===== src/rtl/uart_transmitter.sv =====
// UART transmitter: one start bit, DATA_WIDTH data bits LSB-first, optional parity, one stop bit.
// Each bit is held for `prescale` clocks. The configuration is captured when a word is accepted.
module uart_transmitter #(
    parameter int DATA_WIDTH = 8
) (
    input  logic                  clk,
    input  logic                  reset,
    input  logic                  parity_type,
    input  logic                  parity_enable,
    input  logic [5:0]            prescale,
    input  logic                  data_valid,
    input  logic [DATA_WIDTH-1:0] parallel_data,
    output logic                  serial_data_out,
    output logic                  busy
);
    localparam int IW = (DATA_WIDTH > 1) ? $clog2(DATA_WIDTH) : 1;
    localparam logic [IW-1:0] LAST_IDX = IW'(DATA_WIDTH - 1);

    typedef enum logic [2:0] {IDLE, START, DATA, PARITY, STOP} state_t;

    state_t                state;
    logic [5:0]            timer;
    logic [5:0]            bit_last;
    logic [IW-1:0]         bit_idx;
    logic [DATA_WIDTH-1:0] shreg;
    logic                  par_en;
    logic                  par_bit;
    logic                  bit_done;

    assign bit_done = (timer == bit_last);

    always_ff @(posedge clk) begin
        if (reset) begin
            state           <= IDLE;
            timer           <= '0;
            bit_last        <= '0;
            bit_idx         <= '0;
            shreg           <= '0;
            par_en          <= 1'b0;
            par_bit         <= 1'b0;
            serial_data_out <= 1'b1;
            busy            <= 1'b0;
        end else begin
            case (state)
                IDLE: begin
                    serial_data_out <= 1'b1;
                    busy            <= 1'b0;
                    timer           <= '0;
                    bit_idx         <= '0;
                    if (data_valid) begin
                        // Parity is resolved here so later input changes cannot reach the frame.
                        shreg           <= parallel_data;
                        par_en          <= parity_enable;
                        par_bit         <= (^parallel_data) ^ parity_type;
                        bit_last        <= (prescale == 6'd0) ? 6'd0 : prescale - 6'd1;
                        state           <= START;
                        serial_data_out <= 1'b0;
                        busy            <= 1'b1;
                    end
                end
                START: begin
                    if (bit_done) begin
                        timer           <= '0;
                        bit_idx         <= '0;
                        serial_data_out <= shreg[0];
                        shreg           <= shreg >> 1;
                        state           <= DATA;
                    end else begin
                        timer <= timer + 6'd1;
                    end
                end
                DATA: begin
                    if (bit_done) begin
                        timer <= '0;
                        if (bit_idx == LAST_IDX) begin
                            bit_idx <= '0;
                            if (par_en) begin
                                serial_data_out <= par_bit;
                                state           <= PARITY;
                            end else begin
                                serial_data_out <= 1'b1;
                                state           <= STOP;
                            end
                        end else begin
                            bit_idx         <= bit_idx + 1'b1;
                            serial_data_out <= shreg[0];
                            shreg           <= shreg >> 1;
                        end
                    end else begin
                        timer <= timer + 6'd1;
                    end
                end
                PARITY: begin
                    if (bit_done) begin
                        timer           <= '0;
                        serial_data_out <= 1'b1;
                        state           <= STOP;
                    end else begin
                        timer <= timer + 6'd1;
                    end
                end
                STOP: begin
                    if (bit_done) begin
                        timer           <= '0;
                        serial_data_out <= 1'b1;
                        busy            <= 1'b0;
                        state           <= IDLE;
                    end else begin
                        timer <= timer + 6'd1;
                    end
                end
                default: begin
                    state           <= IDLE;
                    timer           <= '0;
                    serial_data_out <= 1'b1;
                    busy            <= 1'b0;
                end
            endcase
        end
    end
endmodule

===== config.mk =====
export PLATFORM = asap7
export DESIGN_NAME = uart_transmitter
export DESIGN_NICKNAME = d
export VERILOG_FILES = /design/src/rtl/uart_transmitter.sv
export SDC_FILE = /design/constraint.sdc
export NUM_CORES = 1
export LEC_CHECK = 0
export ABC_AREA = 1
export BUFFER_PORTS_ARGS = -buffer_cell BUFx3_ASAP7_75t_R
export CAP_MARGIN = 20
export CORE_MARGIN = 1
export CORE_UTILIZATION = 60
export CORNER = WC
export CTS_CLUSTER_DIAMETER = 40
export DETAILED_ROUTE_END_ITERATION = 8
export GPL_TIMING_DRIVEN = 0
export PLACE_DENSITY = 0.82
export RECOVER_POWER = 25
export REMOVE_ABC_BUFFERS = 1
export SYNTH_ARGS = -nofsm -noshare
export SYNTH_HDL_FRONTEND = slang
export SYNTH_SLANG_ARGS = --single-unit

===== constraint.sdc =====
# times in ps, capacitances in fF
create_clock -name clk -period 472 [get_ports clk]
set_input_delay 47.2 -clock clk [delete_from_list [all_inputs] [get_ports clk]]
set_output_delay 47.2 -clock clk [all_outputs]
set_load 5 [all_outputs]

==> results.sh, run 1 <==
export IMPL_path_clk_slew_ps=47
export IMPL_die_area_um2=87.91
export IMPL_period_share_pct=93.60
export IMPL_p_per_area_nw_per_um2=8611
export IMPL_dpl_cell_area_um2=34.58
export IMPL_relSlewSlack_pct=47.47
export IMPL_grt_max_degree=24
export IMPL_hold_viol=0
export IMPL_slew_violations=0
export IMPL_post_place_ws_ps=-32.33
export IMPL_hpwl_um=370
export IMPL_holdPathStages=3
export IMPL_dr_wl_m3_um=239
export IMPL_r2r_start="state[0]"
export IMPL_worstSetupPathType="register to register"
export IMPL_start_util_pct=60.98
export IMPL_setup_viol=0
export IMPL_cts_root_buf="BUFx2"
export IMPL_r2r_end="bit_idx[2]"
export IMPL_synthDominantCellAreaShare_pct=26.80
export IMPL_highest_layer="M5"
export IMPL_leakage_nw=382.2
export IMPL_path_buf_inv=1
export IMPL_whs_ps=11.27
export IMPL_clk_path_buf_depth=2
export IMPL_period_minus_slack_ps=441.8
export IMPL_synthToLayoutAreaGrowth_pct=9.110
export IMPL_crit_slowest_cell="DFFHQNx2"
export IMPL_min_delay_start="prescale[5]"
export IMPL_grt_ovfl_total=0
export IMPL_die_y_um=9.376
export IMPL_ys_ff_latch=30
export IMPL_dr_wl_m4_um=34
export IMPL_worst_setup_path_end_kind="register"
export IMPL_diodes=0
export IMPL_boundaryPins=21
export IMPL_wire_per_inst_um=1.471
export IMPL_clock_skew_ps=8.460
export IMPL_via_count=2031
export IMPL_drive_gt1_share_pct=29.30
export IMPL_rr_worst_depth=6
export IMPL_core_area_um2=53.54
export IMPL_synth_area_um2=32.65
export IMPL_drt_total_wl_um=481
export IMPL_final_cell_area_um2=35.62
export IMPL_fp_dieW_um=9.376
export IMPL_timing_final_ws_setup_ps=30.22
export IMPL_syn_inst=250
export IMPL_ys_types=31
export IMPL_viasPerCell=6.211
export IMPL_numCtsBuffers=5
export IMPL_final_antenna_net_count=0
export IMPL_gp_congestion=0.5455
export IMPL_hold_end="bit_last[1]"
export IMPL_drt_iter0_drc=18
export IMPL_port_buffers=20
export IMPL_ys_warn_count=1
export IMPL_cap_violations=0
export IMPL_dr_pass1_iters=2
export IMPL_slowest_delay_ps=143
export IMPL_crit_chain="INVx8 > NAND3x2 > AND2x4 > AOI21x1 > OAI21x1 > AOI21x1"
export IMPL_nets=291
export IMPL_hold_class="primary input to register"
export IMPL_grt_use_total_pct=7.465
export IMPL_worstMarginPinSlew_ps=168.1
export IMPL_cp_arrival_ps=492
export IMPL_critPathLaunchType="register"
export IMPL_ys_top_cells_by_area="DFFHQNx1 (27%), NAND3x1 (11%), AOI21x1 (9.6%)"
export IMPL_yosysSeqAreaShare_pct=26.80
export IMPL_grt_pass1_wl_um=849
export IMPL_dp_cells=314
export IMPL_critical_path_top_delay_family="compound AO/OA/AOI/OAI gates"
export IMPL_rsz0062_at_grt="false"
export IMPL_setup_tns_final_ps=0
export IMPL_insertion_delay_ps=76
export IMPL_routedLengthm2_um=191
export IMPL_avgSynthCellArea_um2=0.1306
export IMPL_crit_top_cell="AOI21x1"
export IMPL_grt_pass1_vias=1999
export IMPL_final_fill_count=300
export IMPL_required_ps=522
export IMPL_reg2reg_slack_ps=30
export IMPL_drc=0
export IMPL_fin_util_pct=66.53
export IMPL_layout_cells_non_filler=327
export IMPL_p_total_mw=0.3067
export IMPL_status="finished clean"
export IMPL_cts_tree="built"
export IMPL_yosysTopAreaCell="DFFHQNx1"
export IMPL_cts_max_level=2
export IMPL_numClockSinks=30
export IMPL_core_rowCount=27
export IMPL_worstPathMaxFanout=10
export IMPL_vdd_drop_max_uv=1843
export IMPL_fmax_mhz=2264
==> Yosys cell counts (all sizes together) <==
cell type / number
INV: 39
DFFHQN: 30
AOI21: 27
OAI21: 27
NAND3: 24
NAND2: 20
NOR2: 17
XNOR2: 11
BUF: 10
AND3: 9
AND2: 7
AO21: 7
OA21: 7
XOR2: 7
OAI22: 3
AND4: 1
NOR3: 1
OA211: 1
OA22: 1
OR3: 1
==> flip-flops by register name, summed over array words and instances (netlist names), 3 cells and up <==
signal and cells:
shreg 8, bit_last 6, timer 6, bit_idx 3
state 3
==> power breakdown <==
group	internal, mW	leakage, nW	switching, mW
clock network	0.0123	7.66	0.0203
logic	0.0652	292	0.108
registers	0.0851	82.1	0.0151
==> what timing repair did <==
item                                   CTS  global route
hold buffers                             1             1
endpoints found under the hold margin    1             1
setup buffers                            3             0
gates resized for setup                  3             0
setup endpoints to repair               14             0
==> cells by family after synthesis <==
family                 Yosys count  share of synthesized area, %
AO/OA/AOI/OAI                   73                         25.50
XOR/XNOR                        18                         8.843
buffers and inverters           49                         10.09
flip-flops                      30                         26.80
AND/OR/NAND/NOR                 80                         28.76
==> worst register-to-register path: cells and delay by family, from the launching register on <==
kind	cells	stage delay [ps]
buffers and inverters	1	26
AND/OR/NAND/NOR	2	99
AO/OA/AOI/OAI	3	148
flip-flops	1	143
==> how the worst max path moves through the flow <==
stage | end | depth (start not counted) | from
after floorplan | bit_idx[0] | 6 | state[2]
after global placement | bit_idx[0] | 6 | state[2]
after detailed placement | bit_idx[0] | 6 | state[2]
after CTS | bit_idx[2] | 6 | state[0]
after global routing | bit_idx[2] | 6 | state[0]
final | bit_idx[2] | 6 | state[0]
==> metal layers <==
| layer | global-route usage [%] | vias to the layer above |
|---|---|---|
| M5 | 2.648 | 0 |
| M1 | - | 857 |
| M4 | 2.392 | 12 |
| M2 | 16.23 | 1104 |
| M3 | 14.96 | 58 |
| M6 | 0 | 0 |
| M7 | 0 | - |
==> final cells by class <==
cell class	count	area, um^2	area share (%)
Clock buffer	7	0.5103	1.433
Clock inverter	1	0.07290	0.2047
Inverter	39	1.910	5.362
Multi-Input combinational cell	171	20.60	57.84
Sequential cell	30	8.792	24.68
Tap cell	54	1.575	4.421
Timing Repair Buffer	25	2.158	6.058
==> cells in the final DEF, fill, tap and decap left out, types with 2 or more instances in the layout <==
cell type,netlist,layout
AND3x1,8,8
AND2x2,6,6
INVx3,1,2
OAI21x1,27,27
NAND2x1,20,20
XNOR2x2,11,11
BUFx2,5,13
DFFHQNx1,30,27
AOI21x1,27,27
OAI22x1,3,3
BUFx3,1,18
INVx1,34,34
DFFHQNx2,0,3
NOR2x2,2,2
NOR2x1,15,15
NAND3x2,2,2
XOR2x2,7,7
NAND3x1,22,22
OA21x2,7,7
INVx2,2,2
AO21x1,7,7
Note: power is estimated with default switching activity, not from simulation.
==> run 2, diff against run 1 <==
--- a/config.mk
+++ b/config.mk
@@ -8,6 +8,7 @@
 export ABC_AREA = 1
 export BUFFER_PORTS_ARGS = -buffer_cell BUFx3_ASAP7_75t_R
 export CAP_MARGIN = 20
+export CORE_ASPECT_RATIO = 0.7
 export CORE_MARGIN = 1
 export CORE_UTILIZATION = 60
 export CORNER = WC
==> results.sh, run 2 (same netlist as run 1, synthesis figures left out) <==
export IMPL_worst_setup_path_end_kind="register"
export IMPL_cts_max_level=2
export IMPL_period_minus_slack_ps=450.8
export IMPL_port_buffers=20
export IMPL_relSlewSlack_pct=45.15
export IMPL_crit_chain="AND4x1 > INVx2 > OR3x1 > AOI21x1"
export IMPL_synthToLayoutAreaGrowth_pct=9.601
export IMPL_clk_path_buf_depth=2
export IMPL_worstMarginPinSlew_ps=175.5
export IMPL_drt_total_wl_um=505
export IMPL_diodes=0
export IMPL_vdd_drop_max_uv=3420
export IMPL_cp_arrival_ps=499
export IMPL_drc=0
export IMPL_dr_pass1_iters=3
export IMPL_layout_common_cells="INVx1 (34), DFFHQNx1 (28), AOI21x1 (27), OAI21x1 (27), NAND3x1 (22)"
export IMPL_viasPerCell=6.556
export IMPL_drive_gt1_share_pct=30.22
export IMPL_via_count=2111
export IMPL_drt_iter0_drc=46
export IMPL_worstSetupPathType="register to register"
export IMPL_rsz0062_at_grt="false"
export IMPL_grt_pass1_wl_um=848
export IMPL_core_area_um2=51.96
export IMPL_critPathLaunchType="register"
export IMPL_grt_max_degree=24
export IMPL_dr_wl_m3_um=227
export IMPL_numCtsBuffers=5
export IMPL_required_ps=520
export IMPL_final_antenna_net_count=0
export IMPL_start_util_pct=62.82
export IMPL_critical_path_top_delay_family="simple AND/OR/NAND/NOR gates"
export IMPL_fmax_mhz=2218
export IMPL_wire_per_inst_um=1.568
export IMPL_path_clk_slew_ps=46
export IMPL_hold_viol=0
export IMPL_slew_violations=0
export IMPL_gp_congestion=0.5210
export IMPL_path_buf_inv=1
export IMPL_boundaryPins=21
export IMPL_p_per_area_nw_per_um2=8755
export IMPL_nets=297
export IMPL_insertion_delay_ps=75
export IMPL_dp_cells=304
export IMPL_crit_slowest_cell="DFFHQNx2"
export IMPL_worstPathMaxFanout=10
export IMPL_grt_use_total_pct=7.544
export IMPL_grt_pass1_vias=1941
export IMPL_layout_commonest_cell="INVx1"
export IMPL_period_share_pct=95.52
export IMPL_slowest_delay_ps=133
export IMPL_fin_util_pct=68.86
export IMPL_die_y_um=8.171
export IMPL_fp_dieW_um=10.82
export IMPL_p_total_mw=0.3132
export IMPL_routedLengthm2_um=217
export IMPL_hold_class="primary input to register"
export IMPL_grt_ovfl_total=0
export IMPL_core_rowCount=22
export IMPL_cap_violations=0
export IMPL_largest_register_ffs=8
export IMPL_status="finished clean"
export IMPL_cts_root_buf="BUFx2"
export IMPL_largestRegisters="shreg (8), bit_last (6), timer (6)"
export IMPL_layout_cells_non_filler=322
export IMPL_hpwl_um=382.2
export IMPL_dr_wl_m4_um=48
export IMPL_top_register="shreg"
export IMPL_leakage_nw=393.8
export IMPL_numClockSinks=30
export IMPL_setup_viol=0
export IMPL_die_area_um2=88.38
export IMPL_cts_tree="built"
export IMPL_clock_skew_ps=8.089
==> run 2: cell types whose count changed in the layout (fill, tap and decap cells not counted) <==
cell	change
BUFx2	+3
BUFx3	+2
BUFx6f	+1
DFFHQNx1	+1
DFFHQNx2	-1
INVx3	-1
==> run 2: stage by stage <==
step	TNS [ps]	instance area (um^2)	hold slack, ps	worst slack (ps)
after detailed placement	-130.1	34.29	89.46	-28.45
after global routing	0	35.78	7.252	10.06
after floorplan	0	31.26	38.52	15.38
after global placement	-138.2	34.29	88.96	-29.31
after CTS	0	35.24	7.486	2.011
final	0	35.78	9.597	21.17
==> run 2: worst register-to-register path, delay by kind of cell (launching register included) <==
kind	cells	stage delay (ps)
AO/OA/AOI/OAI	1	18
buffers and inverters	1	75
flip-flops	1	133
AND/OR/NAND/NOR	2	198
==> run 2: routing by layer <==
| layer | GRT usage [%] | vias to the layer above | share of wire [%] |
|---|---|---|---|
| M5 | 2.268 | 0 | 2.2 |
| M6 | 0 | 0 | 0 |
| M2 | 19.37 | 1131 | 43 |
| M3 | 12.86 | 100 | 45 |
| M4 | 2.638 | 12 | 9.5 |
| M7 | 0 | - | 0 |
| M1 | - | 868 | - |
==> run 2: timing repair <==
action / CTS / global route
hold buffers: 1 / 0
setup buffers: 3 / 7
setup endpoints to repair: 14 / 12
pin swaps: 1 / 1
gates resized for setup: 3 / 0
endpoints found under the hold margin: 1 / 0
==> run 2: layout make-up <==
cell class	instances	area (um^2)
multi-input cells	171	20.60
clock buffers	7	0.5103
well taps	44	1.283
repair buffers	31	2.697
flip-flops and latches	30	8.777
fillers	284	16.18
inverters	39	1.910
==> run 2: final timing paths <==
| path | startpoint | end | slack [ps] | depth (start not counted) |
|---|---|---|---|---|
| worst max-delay path | state[0] | bit_last[4] | 21 | 4 |
| worst min register to register | shreg[0] | shreg[0] | 98 | 3 |
| worst min-delay path | parallel_data[7] | shreg[7] | 10 | 3 |
| worst max register to register | state[0] | bit_last[4] | 21 | 4 |
==> run 2: power breakdown <==
group          switching (mW)  internal [mW]
Clock                  0.0189         0.0116
Combinational           0.111         0.0713
Sequential             0.0154         0.0850
Total                   0.145          0.168
==> run 3, diff against run 2 <==
--- a/config.mk
+++ b/config.mk
@@ -10,12 +10,11 @@
 export CAP_MARGIN = 20
 export CORE_ASPECT_RATIO = 0.7
 export CORE_MARGIN = 1
-export CORE_UTILIZATION = 60
+export CORE_UTILIZATION = 35
 export CORNER = WC
 export CTS_CLUSTER_DIAMETER = 40
 export DETAILED_ROUTE_END_ITERATION = 8
 export GPL_TIMING_DRIVEN = 0
-export PLACE_DENSITY = 0.82
 export RECOVER_POWER = 25
 export REMOVE_ABC_BUFFERS = 1
 export SYNTH_ARGS = -nofsm -noshare
==> results.sh, run 3 (same netlist as run 1, synthesis figures left out) <==
export IMPL_gp_congestion=0.5264
export IMPL_leakage_nw=391.6
export IMPL_numCtsBuffers=5
export IMPL_drt_iter0_drc=46
export IMPL_fmax_mhz=2247
export IMPL_vdd_drop_max_uv=1889
export IMPL_grt_pass1_vias=1942
export IMPL_period_minus_slack_ps=445.0
export IMPL_min_delay_start="parallel_data[7]"
export IMPL_cp_arrival_ps=499
export IMPL_setup_tns_final_ps=0
export IMPL_port_buffers=20
export IMPL_wire_per_inst_um=1.614
export IMPL_worstMarginPinSlew_ps=178.4
export IMPL_r2r_start="state[0]"
export IMPL_status="finished clean"
export IMPL_rsz0062_at_grt="false"
export IMPL_synthToLayoutAreaGrowth_pct=10.67
export IMPL_layout_cells_non_filler=332
export IMPL_nets=292
export IMPL_dp_cells=318
export IMPL_p_per_area_nw_per_um2=8964
export IMPL_largest_register_ffs=8
export IMPL_slowest_delay_ps=134
export IMPL_fin_util_pct=40.12
export IMPL_dr_pass1_iters=3
export IMPL_critPathLaunchType="register"
export IMPL_worstPathMaxFanout=10
export IMPL_drt_total_wl_um=536
export IMPL_cts_max_level=2
export IMPL_numClockSinks=30
export IMPL_whs_ps=4.082
export IMPL_largestRegisters="shreg (8), bit_last (6), timer (6)"
export IMPL_cts_root_buf="BUFx4"
export IMPL_die_area_um2=136.5
export IMPL_fp_dieW_um=13.54
export IMPL_grt_pass1_wl_um=899
export IMPL_layout_commonest_cell="INVx1"
export IMPL_period_share_pct=94.28
export IMPL_diodes=0
export IMPL_hold_viol=0
export IMPL_drive_gt1_share_pct=29.20
export IMPL_critical_path_top_delay_family="simple AND/OR/NAND/NOR gates"
export IMPL_relSlewSlack_pct=44.25
export IMPL_slew_violations=0
export IMPL_setup_viol=0
export IMPL_worst_setup_path_end_kind="register"
export IMPL_via_count=2073
export IMPL_hold_class="primary input to register"
export IMPL_cts_tree="built"
export IMPL_path_clk_slew_ps=30
export IMPL_grt_max_degree=24
export IMPL_cap_violations=0
export IMPL_crit_slowest_cell="AND4x1"
export IMPL_insertion_delay_ps=78
export IMPL_start_util_pct=36.25
export IMPL_path_buf_inv=1
export IMPL_boundaryPins=21
export IMPL_crit_chain="AND4x1 > INVx2 > OR3x1 > AOI21x1"
export IMPL_final_antenna_net_count=0
export IMPL_die_y_um=10.08
export IMPL_hpwl_um=415.7
export IMPL_dpl_cell_area_um2=34.70
export IMPL_grt_ovfl_total=0
export IMPL_worstSetupPathType="register to register"
export IMPL_clock_skew_ps=3.865
export IMPL_final_cell_area_um2=36.13
export IMPL_top_register="shreg"
export IMPL_clk_path_buf_depth=2
export IMPL_grt_use_total_pct=5.247
export IMPL_drc=0
export IMPL_crit_start="state[0]"
export IMPL_core_rowCount=29
export IMPL_viasPerCell=6.244
export IMPL_core_area_um2=90.06
export IMPL_required_ps=526
export IMPL_layout_common_cells="INVx1 (34), DFFHQNx1 (28), AOI21x1 (27), OAI21x1 (27), NAND3x1 (22)"
run 3: repair_timing:
action | 4_1_cts | 5_1_grt
endpoints found under the hold margin | 0 | 1
pin swaps | 1 | 0
endpoints found under the setup margin | 14 | 1
setup buffers | 5 | 0
hold buffers | 0 | 1
resized for setup | 2 | 1
run 3: worst paths after layout:
check	to	slack, ps	depth (start not counted)
worst min-delay path	shreg[7]	4	3
worst max-delay path	bit_last[4]	27	4
worst min register to register	shreg[0]	97	3
worst max register to register	bit_last[4]	27	4
run 3: power by group:
part	total, mW	internal (mW)	leakage, nW	switching (mW)
logic	0.176	0.0669	295	0.109
registers	0.101	0.0853	81.6	0.0152
clock network	0.0468	0.0264	15.3	0.0204
run 3: layer usage:
layer	vias to the layer above	track usage, %	routed length, um
M2	1134	13.48	259
M3	64	8.949	233
M4	16	2.123	31
M5	0	1.141	12
M6	0	0	0
M1	859	-	-
M7	-	0	0
run 3: tightest hold or removal path: stages:
cell and delay (ps):
BUFx3 23, NAND2x1 19, AOI21x1 15
run 3: through the flow:
| step | power (mW) | worst slack, ps |
|---|---|---|
| after detailed placement | 0.2739 | -30.80 |
| final | 0.3239 | 26.99 |
| after global routing | 0.3381 | 14.09 |
| after CTS | 0.3265 | 12.89 |
| after floorplan | 0.2497 | 15.38 |
| after global placement | 0.2729 | -32.58 |
run 3: layout make-up:
cell class / count / area (um^2)
fill: 453 / 53.93
multi-input combinational: 171 / 20.60
tap: 58 / 1.691
timing repair buffer: 26 / 2.245
clock buffer: 8 / 0.9040
inverter: 39 / 1.910
sequential: 30 / 8.777
